`config.mk`:
```
export PLATFORM = asap7
export DESIGN_NAME = sha256_digest_reader_flat
export DESIGN_NICKNAME = d
export VERILOG_FILES = /design/src/rtl/sha256_digest_reader_pkg.sv /design/src/rtl/sha256_digest_reader_if.sv /design/src/rtl/sha256_digest_reader.sv /design/src/flat_wrapper.sv
export SDC_FILE = /design/constraint.sdc
export NUM_CORES = 1
export LEC_CHECK = 0
export BUFFER_PORTS_ARGS = -buffer_cell BUFx2_ASAP7_75t_R
export CAP_MARGIN = 20
export CORE_ASPECT_RATIO = 1.25
export CORE_UTILIZATION = 50
export CORNER = WC
export DETAILED_ROUTE_END_ITERATION = 10
export PLACE_DENSITY = 0.73
export SLEW_MARGIN = 25
export SYNTH_ARGS = -nofsm -noshare
export SYNTH_HDL_FRONTEND = slang
export SYNTH_SLANG_ARGS = --single-unit
```
`constraint.sdc`:
```
# times in ps, capacitances in fF
create_clock -name clk -period 1210 [get_ports clk]
set_input_delay 0 -clock clk [delete_from_list [all_inputs] [get_ports clk]]
set_output_delay 0 -clock clk [all_outputs]
set_load 10 [all_outputs]
```
`src/rtl/sha256_digest_reader_pkg.sv`:
```
// -----------------------------------------------------------------------------
// sha256_pkg
// Constants and types shared by the SHA256 core's input-side writer and the
// digest reader.
//   DIGEST_W    : width of the finished digest
//   IN_WORD_W   : core input word width (writer side)
//   IN_MAX_LEN  : maximum core inLen value (writer side)
//   rd_state_t  : digest reader FSM states
// -----------------------------------------------------------------------------
package sha256_pkg;

    localparam int DIGEST_W   = 256;
    localparam int IN_WORD_W  = 32;
    localparam int IN_MAX_LEN = 32;

    typedef enum logic [0:0] {
        RD_IDLE = 1'b0,
        RD_SEND = 1'b1
    } rd_state_t;

    // Number of output beats needed to carry one digest at a given beat width.
    function automatic int beats_per_digest(input int out_w);
        return DIGEST_W / out_w;
    endfunction

endpackage

```
`src/rtl/sha256_digest_reader_if.sv`:
```
// -----------------------------------------------------------------------------
// sha256_digest_reader_if
// Valid/accept beat stream from the digest reader to the response path.
//   outData   : current beat, MSB-first slice of the digest
//   outValid  : beat valid
//   outAccept : downstream takes the beat when outValid && outAccept
//   outLast   : high with the final beat of a digest
// Modports: master (reader side), slave (consumer side).
// -----------------------------------------------------------------------------
interface sha256_digest_reader_if #(
    parameter int OUT_W = 8
);
    logic [OUT_W-1:0] outData;
    logic             outValid;
    logic             outAccept;
    logic             outLast;

    modport master (
        output outData,
        output outValid,
        output outLast,
        input  outAccept
    );

    modport slave (
        input  outData,
        input  outValid,
        input  outLast,
        output outAccept
    );
endinterface

```
`src/rtl/sha256_digest_reader.sv`:
```
// -----------------------------------------------------------------------------
// sha256_digest_reader
// Captures the SHA256 core's digest on the rising edge of its ready flag and
// streams it out MSB-first as DIGEST_W/OUT_W beats over a valid/accept stream.
// Ports:
//   clk, reset_n  : clock, asynchronous active-low reset
//   digest        : core digest, sampled only at capture
//   ready         : core done level; a rising edge marks a new digest
//   clear         : synchronous abort (back to idle, overrun cleared)
//   out_if        : beat stream (master modport)
//   busy          : a digest is held or being sent
//   overrun       : sticky, a digest arrived while busy and was dropped
// Optional feature macro SHA256_DIGEST_READER_COMPARE_EN adds
//   expDigest (in), matchValid (out), match (out): digest compare at capture.
// -----------------------------------------------------------------------------
module sha256_digest_reader
    import sha256_pkg::*;
#(
    parameter int OUT_W = 8
) (
    input  logic                        clk,
    input  logic                        reset_n,
    input  logic [DIGEST_W-1:0]         digest,
    input  logic                        ready,
    input  logic                        clear,
    sha256_digest_reader_if.master      out_if,
`ifdef SHA256_DIGEST_READER_COMPARE_EN
    input  logic [DIGEST_W-1:0]         expDigest,
    output logic                        matchValid,
    output logic                        match,
`endif
    output logic                        busy,
    output logic                        overrun
);

    localparam int BEATS = beats_per_digest(OUT_W);
    localparam int CNT_W = $clog2(BEATS);
    localparam logic [CNT_W-1:0] LAST_CNT = CNT_W'(BEATS - 1);

    rd_state_t           state_q, state_d;
    logic [DIGEST_W-1:0] shreg_q, shreg_d;
    logic [CNT_W-1:0]    count_q, count_d;
    logic                overrun_q, overrun_d;
    logic                ready_q;

    logic                rise_s;
    logic                accept_s;
    logic                last_acc_s;
    logic                load_s;
    logic [DIGEST_W-1:0] shifted_s;

    assign rise_s     = ready && !ready_q;
    assign accept_s   = (state_q == RD_SEND) && out_if.outAccept;
    assign last_acc_s = accept_s && (count_q == LAST_CNT);
    assign shifted_s  = {shreg_q[DIGEST_W-OUT_W-1:0], {OUT_W{1'b0}}};

    // Outputs decode straight from registers; shreg is zeroed whenever the
    // stream is abandoned or completes, so outData is 0 while idle.
    assign out_if.outValid = (state_q == RD_SEND);
    assign out_if.outData  = shreg_q[DIGEST_W-1 -: OUT_W];
    assign out_if.outLast  = (state_q == RD_SEND) && (count_q == LAST_CNT);
    assign busy            = (state_q == RD_SEND);
    assign overrun         = overrun_q;

    // State, shift register, beat counter, overrun flag and ready edge history.
    always_ff @(posedge clk or negedge reset_n) begin
        if (!reset_n) begin
            ready_q   <= 1'b1;  // a ready level high out of reset is not a rise
            state_q   <= RD_IDLE;
            shreg_q   <= {DIGEST_W{1'b0}};
            count_q   <= {CNT_W{1'b0}};
            overrun_q <= 1'b0;
        end else begin
            ready_q   <= ready;  // tracks ready even while clear is asserted
            state_q   <= state_d;
            shreg_q   <= shreg_d;
            count_q   <= count_d;
            overrun_q <= overrun_d;
        end
    end

    // Next-state logic: clear dominates, then capture / shift / overrun.
    always_comb begin
        state_d   = state_q;
        shreg_d   = shreg_q;
        count_d   = count_q;
        overrun_d = overrun_q;
        load_s    = 1'b0;
        if (clear) begin
            state_d   = RD_IDLE;
            shreg_d   = {DIGEST_W{1'b0}};
            count_d   = {CNT_W{1'b0}};
            overrun_d = 1'b0;
        end else begin
            case (state_q)
                RD_IDLE: begin
                    if (rise_s) begin
                        load_s  = 1'b1;
                        shreg_d = digest;
                        count_d = {CNT_W{1'b0}};
                        state_d = RD_SEND;
                    end else begin
                        state_d = RD_IDLE;
                    end
                end
                RD_SEND: begin
                    if (last_acc_s) begin
                        // A rise coinciding with the final accept starts the
                        // next digest with no idle bubble and no overrun.
                        if (rise_s) begin
                            load_s  = 1'b1;
                            shreg_d = digest;
                            count_d = {CNT_W{1'b0}};
                            state_d = RD_SEND;
                        end else begin
                            shreg_d = shifted_s;
                            count_d = {CNT_W{1'b0}};
                            state_d = RD_IDLE;
                        end
                    end else begin
                        if (accept_s) begin
                            shreg_d = shifted_s;
                            count_d = count_q + CNT_W'(1);
                        end else begin
                            shreg_d = shreg_q;
                        end
                        if (rise_s) begin
                            overrun_d = 1'b1;
                        end else begin
                            overrun_d = overrun_q;
                        end
                    end
                end
                default: begin
                    state_d = RD_IDLE;
                end
            endcase
        end
    end

`ifdef SHA256_DIGEST_READER_COMPARE_EN
    logic match_valid_q, match_valid_d;
    logic match_q, match_d;

    assign matchValid = match_valid_q;
    assign match      = match_q;

    // Compare result registers.
    always_ff @(posedge clk or negedge reset_n) begin
        if (!reset_n) begin
            match_valid_q <= 1'b0;
            match_q       <= 1'b0;
        end else begin
            match_valid_q <= match_valid_d;
            match_q       <= match_d;
        end
    end

    // The compare result is taken at every capture and held until the next.
    always_comb begin
        match_valid_d = match_valid_q;
        match_d       = match_q;
        if (clear) begin
            match_valid_d = 1'b0;
            match_d       = 1'b0;
        end else if (load_s) begin
            match_valid_d = 1'b1;
            match_d       = (digest == expDigest);
        end else begin
            match_valid_d = match_valid_q;
            match_d       = match_q;
        end
    end
`endif

endmodule

```
`src/flat_wrapper.sv`:
```
// flat-port wrapper written by rule: the top's interface ports become plain ports
module sha256_digest_reader_flat import sha256_pkg::*;
#(
    parameter int OUT_W = 8
)
  (clk, reset_n, digest, ready, clear, busy, overrun, out_if_outData, out_if_outValid, out_if_outLast, out_if_outAccept);
  sha256_digest_reader_if #(.OUT_W(OUT_W)) out_if_i ();
  input  logic clk;
  input  logic reset_n;
  input  logic [DIGEST_W-1:0] digest;
  input  logic ready;
  input  logic clear;
  output logic busy;
  output logic overrun;
  output wire logic [$bits(out_if_i.outData)-1:0] out_if_outData;
  output wire logic [$bits(out_if_i.outValid)-1:0] out_if_outValid;
  output wire logic [$bits(out_if_i.outLast)-1:0] out_if_outLast;
  input wire logic [$bits(out_if_i.outAccept)-1:0] out_if_outAccept;
  assign out_if_outData = out_if_i.outData;
  assign out_if_outValid = out_if_i.outValid;
  assign out_if_outLast = out_if_i.outLast;
  assign out_if_i.outAccept = out_if_outAccept;
  sha256_digest_reader #(.OUT_W(OUT_W)) u_core (.clk(clk), .reset_n(reset_n), .digest(digest), .ready(ready), .clear(clear), .out_if(out_if_i), .busy(busy), .overrun(overrun));
endmodule
```
==> results of run 1 <==
path summary, 6_finish.rpt:
check	from	endpoint	slack [ps]
worst max-delay path	u_core.busy	u_core.shreg_q[111]	503
worst min-delay path	reset_n	u_core.shreg_q[15]	-3
worst max register to register	u_core.busy	u_core.shreg_q[111]	503
worst min register to register	u_core.count_q[4]	u_core.count_q[4]	87
max in group asynchronous	reset_n	u_core.ready_q	1048
min in group clk	digest[192]	u_core.shreg_q[192]	10
tightest hold or removal path, stage by stage:
cell and delay [ps]:
BUFx2 19, BUFx2 23, BUFx2 23, BUFx2 23
BUFx8 33, BUFx5 36
timing repair:
action | 4_1_cts | 5_1_grt
hold buffers | 417 | 369
hold endpoints to repair | 350 | 155
endpoints found under the setup margin | 0 | 0
layout make-up:
type	count	area, sq um
Clock inverter	5	0.4520
Sequential cell	264	100.1
Timing Repair Buffer	1105	87.23
Multi-Input combinational cell	793	88.35
Fill cell	1853	124.7
Tap cell	172	5.016
Tie cell	264	11.55
Inverter	264	11.61
Clock buffer	23	6.080
routing by layer:
layer,GRT usage (%),wire [um],vias to the layer above
M3,25.02,3209,2420
M6,0,0,0
M5,2.512,203,2
M1,-,-,7753
M4,2.592,976,220
M7,0,0,-
M2,29.89,1838,11040
per-stage QoR:
stage	hold slack [ps]	std cells	setup slack, ps	power, mW
floorplan	-42.84	1800	758.8	0.2668
global placement	13.47	2051	586.9	0.2810
detailed placement	15.32	2053	574.7	0.2819
CTS	-66.79	2498	543.0	0.4544
global route	0.4929	2890	488.5	0.4942
finish	-3.226	2890	503.3	0.4811
cells by family (layout without fill, tap and decap cells):
family	after synthesis	in the layout	synth area share, %
other	1	264	0.01986
buffers and inverters	479	1397	14.44
AOI/OAI and AO/OA	270	270	17.63
DFF	264	264	45.44
and+or+nand+nor	523	523	22.47
report_power, final:
part / internal (mW) / leakage, nW / switching [mW]
clock network: 0.0838 / 138 / 0.0726
registers: 0.170 / 550 / 0.00648
logic: 0.0710 / 2450 / 0.0744
sequential cells by signal, summed over array words and instances, names as in the netlist:
signal          count
u_core.count_q      5
u_core.overrun      1
u_core.ready_q      1
u_core.shreg_q    256
u_core.busy         1
synthesized netlist by cell type (all sizes together):
library cell / n
AND2: 10
AND3: 248
AND4: 246
AO21: 3
AO211: 1
AO22: 1
AO221: 246
AO32: 10
AOI21: 1
AOI211: 1
BUF: 215
DFFASRHQN: 264
INV: 264
NAND2: 3
NOR2: 7
OA21: 2
OA211: 1
OA31: 1
OAI21: 3
OR2: 3
OR3: 4
OR4: 1
OR5: 1
TIEHI: 1
==> flow_metrics.env, run 1 <==
export IMPL_status="finished, violations left"
export IMPL_violations="hold timing"
export IMPL_mostFrequentLayoutCells="BUFx2, DFFASRHQNx1, TIEHIx1, INVx1, AND3x1"
export IMPL_crit_chain="INVx2 -> AO211x2 -> BUFx2 -> BUFx6f -> BUFx16f -> BUFx16f -> AND3x1 -> BUFx2 -> AO221x1"
export IMPL_grt_max_degree=131
export IMPL_synth_area_leaders="DFFASRHQNx1, AO221x1, AND4x1, AND3x1, BUFx2"
export IMPL_crit_fanout=61
export IMPL_dr_pass1_iters=7
export IMPL_clock_skew_ps=14.13
export IMPL_nets=2969
export IMPL_utilization_pct=71.33
export IMPL_cp_required_ps=1295
export IMPL_synth_top_area_share_pct=45.44
export IMPL_slew_viol_final=0
export IMPL_cts_tree="built"
export IMPL_finalCritPeriodShare_pct=58.41
export IMPL_layout_min_cycle_time_ps=706.7
export IMPL_maxCapViolCount=0
export IMPL_final_layout_size_suffix_gt1_share_pct=42.49
export IMPL_grt_pass1_vias=17250
export IMPL_die_width_um=20.77
export IMPL_endpoint_kind="register"
export IMPL_path_buf_inv=6
export IMPL_initial_utilization_pct=50.62
export IMPL_drcViolationCount=0
export IMPL_ant_nets=0
export IMPL_cp_slowest_stage_delay_ps=131
export IMPL_viasPerCell=7.416
export IMPL_synth_cell_types=29
export IMPL_clock_latency_ps=124
export IMPL_slew_headroom_pct=27.94
export IMPL_place_area_sq_um=239.2
export IMPL_gr_total_overflow=0
export IMPL_ys_warn_count=1
export IMPL_drt_iter0_drc=1052
export IMPL_crit_path_start_kind="register"
export IMPL_port_buffers=272
export IMPL_clock_path_buffers=3
export IMPL_io_pins=273
export IMPL_path_depth=9
export IMPL_wirelength_um=6226
export IMPL_clkTransAtPathRegs_ps=29
export IMPL_critical_path_top_delay_family="buffers and inverters"
export IMPL_area_growth_pct=40.91
export IMPL_stdcell_area_sq_um=310.4
export IMPL_syn_inst=1537
export IMPL_vias=21430
export IMPL_ys_seq_elements=264
export IMPL_ys_seq_area_share_pct=45.44
export IMPL_leakage_nw=3138
export IMPL_hold_ws_ps=-3.226
export IMPL_cts_made_buffers=16
export IMPL_crit_type="register to register"
export IMPL_syn_area_sq_um=220.3
export IMPL_htree_levels=1
export IMPL_dieHeight_um=25.47
export IMPL_final_common_cell="BUFx2"
export IMPL_tns_ps=0
export IMPL_clkSinkCount=264
export IMPL_setup_viol=0
export IMPL_diodes=0
export IMPL_rsz0062_at_grt="false"
export IMPL_max_slew_worst_pin_slew_ps=230.6
export IMPL_hold_path_class="input pin to async pin"
export IMPL_wl_per_cell_um=2.154
export IMPL_routabilityCongestion=0.5569
export IMPL_root_buffer="BUFx8"
export IMPL_slowest_stage="DFFASRHQNx1"
export IMPL_core_area_sq_um=435.1
export IMPL_crit_arrival_ps=792
export IMPL_netlist_top_cell_by_area="DFFASRHQNx1"
export IMPL_power_density_nw_per_um2=1550
export IMPL_hpwlAfterDp_um=3272
export IMPL_die_area_sq_um=529.0
export IMPL_row_count=86
export IMPL_synth_avg_cell_area_sq_um=0.1433
export IMPL_grt_pass1_wl_um=8710
export IMPL_fmax_mhz=1415
export IMPL_cts_setup_buffers=0
export IMPL_finalHoldViolCount=1
export IMPL_ir_drop_mv=0.8731
export IMPL_grt_total_usage_pct=12.26
export IMPL_worst_r2r_path_depth=9
Note: power is estimated with default switching activity, not from simulation.
==> run 2: changes to the inputs <==
- clock period: 1210 -> 720 ps (I/O delays scaled with it)
==> run 2 against run 1 <==
Effect of this change: the flow still finishes with violations (hold timing); die area stayed put; first-iteration DRC count is 3.0% lower; sequential share of layout area is 0.30 points higher; cell count is 0.45% higher; critical path depth is 2 lower; global-route usage is 0.42 points higher; sequential power is 68% higher; clock power is 68% higher; critical path type unchanged; core utilization is 0.66 points lower; worst setup slack worse by 410 ps.
==> flow_metrics.env, run 2 (synthesis gave the netlist of run 1 again) <==
export IMPL_status="finished, violations left"
export IMPL_violations="hold timing"
export IMPL_clkTransAtPathRegs_ps=25
export IMPL_grt_pass1_vias=17890
export IMPL_final_layout_size_suffix_gt1_share_pct=42.77
export IMPL_dieHeight_um=25.47
export IMPL_critical_path_top_delay_family="buffers and inverters"
export IMPL_mostFrequentLayoutCells="BUFx2, DFFASRHQNx1, TIEHIx1, INVx1, AND3x1"
export IMPL_ant_nets=0
export IMPL_nets=2982
export IMPL_max_slew_worst_pin_slew_ps=221.0
export IMPL_endpoint_kind="register"
export IMPL_drcViolationCount=0
export IMPL_crit_chain="INVx2 -> AO211x2 -> BUFx6f -> BUFx3 -> AND3x1 -> BUFx2 -> AO221x1"
export IMPL_wirelength_um=6246
export IMPL_startpoint="u_core.busy"
export IMPL_htree_levels=1
export IMPL_final_common_cell="BUFx2"
export IMPL_utilization_pct=70.68
export IMPL_slew_headroom_pct=30.94
export IMPL_port_buffers=272
export IMPL_path_buf_inv=4
export IMPL_cp_required_ps=804
export IMPL_hold_buffers=426
export IMPL_cts_made_buffers=16
export IMPL_die_width_um=20.77
export IMPL_die_area_sq_um=529.0
export IMPL_cts_tree="built"
export IMPL_fmax_mhz=1599
export IMPL_maxCapViolCount=0
export IMPL_crit_path_start_kind="register"
export IMPL_r2r_start="u_core.busy"
export IMPL_power_density_nw_per_um2=2608
export IMPL_largest_register_ffs=256
export IMPL_hold_ws_ps=-0.2803
export IMPL_clock_path_buffers=3
export IMPL_pre_cts_ws_ps=157.8
export IMPL_viasPerCell=7.378
export IMPL_slowest_stage="AO211x2"
export IMPL_tns_ps=0
export IMPL_grt_max_degree=112
export IMPL_leakage_nw=3052
export IMPL_gr_total_overflow=0
export IMPL_fillCellCount=1913
export IMPL_routabilityCongestion=0.5691
export IMPL_finalPower_mw=0.8021
export IMPL_wl_per_cell_um=2.152
export IMPL_vias=21420
export IMPL_cp_slowest_stage_delay_ps=133
export IMPL_root_buffer="BUFx8"
export IMPL_drt_iter0_drc=1020
export IMPL_clock_skew_ps=13.46
export IMPL_clkSinkCount=264
export IMPL_finalCritPeriodShare_pct=86.86
export IMPL_layout_min_cycle_time_ps=625.4
export IMPL_cts_setup_buffers=0
export IMPL_grt_total_usage_pct=12.68
export IMPL_io_pins=273
export IMPL_row_count=86
export IMPL_core_area_sq_um=435.1
export IMPL_setup_viol=0
export IMPL_clock_latency_ps=123
export IMPL_slew_viol_final=0
export IMPL_finalHoldViolCount=1
export IMPL_dr_pass1_iters=5
export IMPL_crit_fanout=36
export IMPL_area_growth_pct=39.61
export IMPL_crit_type="register to register"
export IMPL_diodes=0
export IMPL_hold_path_class="input pin to async pin"
export IMPL_ir_drop_mv=1.949
export IMPL_grt_pass1_wl_um=8962
export IMPL_initial_utilization_pct=50.62
export IMPL_top_regs="u_core.shreg_q x256, u_core.count_q x5"
export IMPL_finalWorstSetupSlack_ps=94.62
export IMPL_top_register="u_core.shreg_q"
export IMPL_crit_arrival_ps=710
export IMPL_hpwlAfterDp_um=3564
export IMPL_rsz0062_at_grt="false"
[run 2: cell types whose count changed in the layout (fill, tap and decap cells not counted), moves of 2 or more]
cell | previous run | this run
BUFx10 | 4 | 2
BUFx12f | 4 | 0
BUFx16f | 32 | 18
BUFx2 | 1060 | 1081
BUFx3 | 7 | 12
BUFx5 | 8 | 4
BUFx6f | 6 | 18
BUFx8 | 6 | 9
INVx3 | 2 | 0
[run 2: power breakdown]
| group | leakage, nW | internal (mW) | switching [mW] | total [mW] |
|---|---|---|---|---|
| Clock | 137 | 0.143 | 0.120 | 0.264 |
| Combinational | 2360 | 0.114 | 0.125 | 0.242 |
| Sequential | 550 | 0.285 | 0.0110 | 0.297 |
| Total | 3050 | 0.542 | 0.257 | 0.802 |
[run 2: per-layer routing]
metal / track usage, % / vias to the layer above / wire, um
M7: 0 / - / 0
M6: 0 / 0 / 0
M5: 2.818 / 2 / 205
M4: 2.929 / 232 / 979
M3: 26.47 / 2511 / 3235
M2: 29.74 / 10890 / 1825
M1: - / 7779 / -
[run 2: final timing paths]
check / to / slack, ps / depth (start not counted)
setup / recovery: u_core.shreg_q[91] / 95 / 7
min in group clk: u_core.shreg_q[165] / 11 / 6
max in group asynchronous: u_core.ready_q / 631 / 5
setup reg to reg: u_core.shreg_q[91] / 95 / 7
hold / removal: u_core.shreg_q[64] / -0.3 / 5
hold reg to reg: u_core.count_q[4] / 86 / 1
[run 2: through the flow]
| step | instance area (sq um) | hold WS [ps] | std cells |
|---|---|---|---|
| after global placement | 242.4 | 13.76 | 2087 |
| after CTS | 280.1 | -68.56 | 2541 |
| after detailed placement | 242.4 | 13.61 | 2087 |
| after floorplan | 231.8 | -42.84 | 1800 |
| final | 307.5 | -0.2803 | 2903 |
| after global routing | 307.5 | 5.844 | 2903 |
[run 2: layout make-up]
type                    instances  area, sq um  area share (%)
multi-input cells             793        88.35           28.73
clock buffers                  26        6.342           2.062
clock inverters                 2       0.2041         0.06638
inverters                     264        11.61           3.774
tie cells                     264        11.55           3.755
flip-flops and latches        264        100.1           32.54
well taps                     172        5.016           1.631
repair buffers               1118        84.36           27.43
[run 2: worst min-delay path: stages]
cell and delay (ps):
BUFx2 19, BUFx2 23, BUFx2 23, BUFx8 35, BUFx8 69
==> run 3: changes to the inputs <==
- CTS_BUF_LIST: default -> BUFx4_ASAP7_75t_R
==> run 3 against run 2 <==
Effect of this change: the flow still finishes with violations (hold timing); critical path type unchanged; clock-buffer cell count is 41 higher; hold slack worse by 83 ps; total power is 2.7% higher; critical endpoint is now u_core.shreg_q[112].
==> flow_metrics.env, run 3 (synthesis gave the netlist of run 1 again) <==
export IMPL_diodes=0
export IMPL_fin_cells=3118
export IMPL_hold_ws_ps=-83.50
export IMPL_core_area_sq_um=435.1
export IMPL_vias=22520
export IMPL_status="finished, violations left"
export IMPL_clock_skew_ps=10.85
export IMPL_die_width_um=20.77
export IMPL_finalPower_mw=0.8239
export IMPL_port_buffers=272
export IMPL_crit_arrival_ps=755
export IMPL_cp_slowest_stage_delay_ps=134
export IMPL_m3_usage_pct=26.81
export IMPL_ant_nets=0
export IMPL_use_m2_pct=30.15
export IMPL_clkSinkCount=264
export IMPL_area_growth_pct=45.41
export IMPL_crit_path_start_kind="register"
export IMPL_viasPerCell=7.222
export IMPL_grt_max_degree=112
export IMPL_slew_headroom_pct=33.54
export IMPL_grt_busiest_layer="M2"
export IMPL_critical_path_top_delay_family="buffers and inverters"
export IMPL_mostFrequentLayoutCells="BUFx2, DFFASRHQNx1, TIEHIx1, INVx1, AND3x1"
export IMPL_wirelength_um=6649
export IMPL_setup_viol=0
export IMPL_root_buffer="BUFx4"
export IMPL_path_buf_inv=5
export IMPL_crit_chain="INVx2 -> AO211x2 -> BUFx6f -> BUFx6f -> AND3x1 -> BUFx2 -> AO221x1 -> BUFx2"
export IMPL_dieHeight_um=25.47
export IMPL_rsz0062_at_grt="false"
export IMPL_cts_setup_buffers=0
export IMPL_finalCritPeriodShare_pct=89.75
export IMPL_hold_path_class="input pin to register"
export IMPL_wl_per_cell_um=2.132
export IMPL_row_count=86
export IMPL_clock_latency_ps=145
export IMPL_fmax_mhz=1548
export IMPL_crit_type="register to register"
export IMPL_layout_min_cycle_time_ps=646.2
export IMPL_clock_path_buffers=3
export IMPL_drcViolationCount=0
export IMPL_slew_viol_final=0
export IMPL_finalHoldViolCount=28
export IMPL_dr_pass1_iters=5
export IMPL_cts_tree="built"
export IMPL_largest_register_ffs=256
export IMPL_cts_made_buffers=46
export IMPL_final_common_cell="BUFx2"
export IMPL_crit_fanout=37
export IMPL_io_pins=273
export IMPL_hpwlAfterDp_um=3564
export IMPL_maxCapViolCount=0
export IMPL_slowest_stage="AO211x2"
export IMPL_final_layout_size_suffix_gt1_share_pct=46.95
export IMPL_drt_iter0_drc=918
export IMPL_violations="hold timing"
export IMPL_use_m4_pct=3.267
export IMPL_routabilityCongestion=0.5691
export IMPL_grt_total_usage_pct=12.99
export IMPL_leakage_nw=3299
export IMPL_initial_utilization_pct=50.62
export IMPL_nets=3181
export IMPL_tns_ps=0
export IMPL_ir_drop_mv=0.8449
export IMPL_top_regs="u_core.shreg_q x256, u_core.count_q x5"
export IMPL_clkTransAtPathRegs_ps=28
export IMPL_die_area_sq_um=529.0
export IMPL_power_density_nw_per_um2=2572
export IMPL_cp_required_ps=829
export IMPL_grt_pass1_vias=18170
export IMPL_htree_levels=2
export IMPL_top_register="u_core.shreg_q"
export IMPL_max_slew_worst_pin_slew_ps=212.7
export IMPL_utilization_pct=73.61
export IMPL_placed_cells=2087
export IMPL_endpoint_kind="register"
export IMPL_gr_total_overflow=0
export IMPL_grt_pass1_wl_um=9120
==> run 3: repair_timing <==
| action | CTS | global route |
|---|---|---|
| endpoints found under the hold margin | 517 | 159 |
| hold buffers | 434 | 520 |
| setup endpoints to repair | 0 | 0 |
==> run 3: worst paths after layout <==
path / from / end / slack, ps / depth (start not counted)
worst max-delay path: u_core.busy / u_core.shreg_q[112] / 74 / 8
worst min-delay path: digest[85] / u_core.shreg_q[85] / -84 / 3
worst max register to register: u_core.busy / u_core.shreg_q[112] / 74 / 8
worst min register to register: u_core.count_q[4] / u_core.count_q[4] / 87 / 1
max in group asynchronous: reset_n / u_core.shreg_q[201] / 521 / 7
min in group asynchronous: reset_n / u_core.shreg_q[64] / 23 / 6
==> run 3: tightest hold or removal path, delay by kind of cell <==
| kind | cells | cell delay (ps) |
|---|---|---|
| buffers and inverters | 1 | 25 |
| AOI/OAI and AO/OA | 1 | 36 |
| and+or+nand+nor | 1 | 21 |
==> run 3: through the flow <==
stage | setup slack (ps) | hold slack, ps | instance area, sq um
5_1_grt | 58.07 | -92.65 | 320.3
4_1_cts | 103.2 | -92.98 | 281.4
6_report | 73.81 | -83.50 | 320.3
2_1_floorplan | 268.8 | -42.84 | 231.8
3_3_place_gp | 166.9 | 13.76 | 242.4
3_5_place_dp | 157.8 | 13.61 | 242.4
==> run 3: per-layer routing <==
metal | wire [um] | vias to the layer above
M5 | 259 | 0
M2 | 1891 | 11560
M1 | - | 8193
M6 | 0 | 0
M4 | 986 | 296
M3 | 3511 | 2470
M7 | 0 | -
==> run 3: report_power, final <==
group,internal (mW),switching [mW]
logic,0.135,0.134
registers,0.285,0.0112
clock network,0.131,0.125
total,0.550,0.270
==> run 3: cell type report <==
cell class | count | area [sq um]
tap | 172 | 5.016
sequential | 264 | 100.1
tie | 264 | 11.55
timing repair buffer | 1287 | 96.43
inverter | 264 | 11.61
clock buffer | 67 | 6.838
fill | 1892 | 114.8
multi-input combinational | 793 | 88.35
clock inverter | 7 | 0.4082
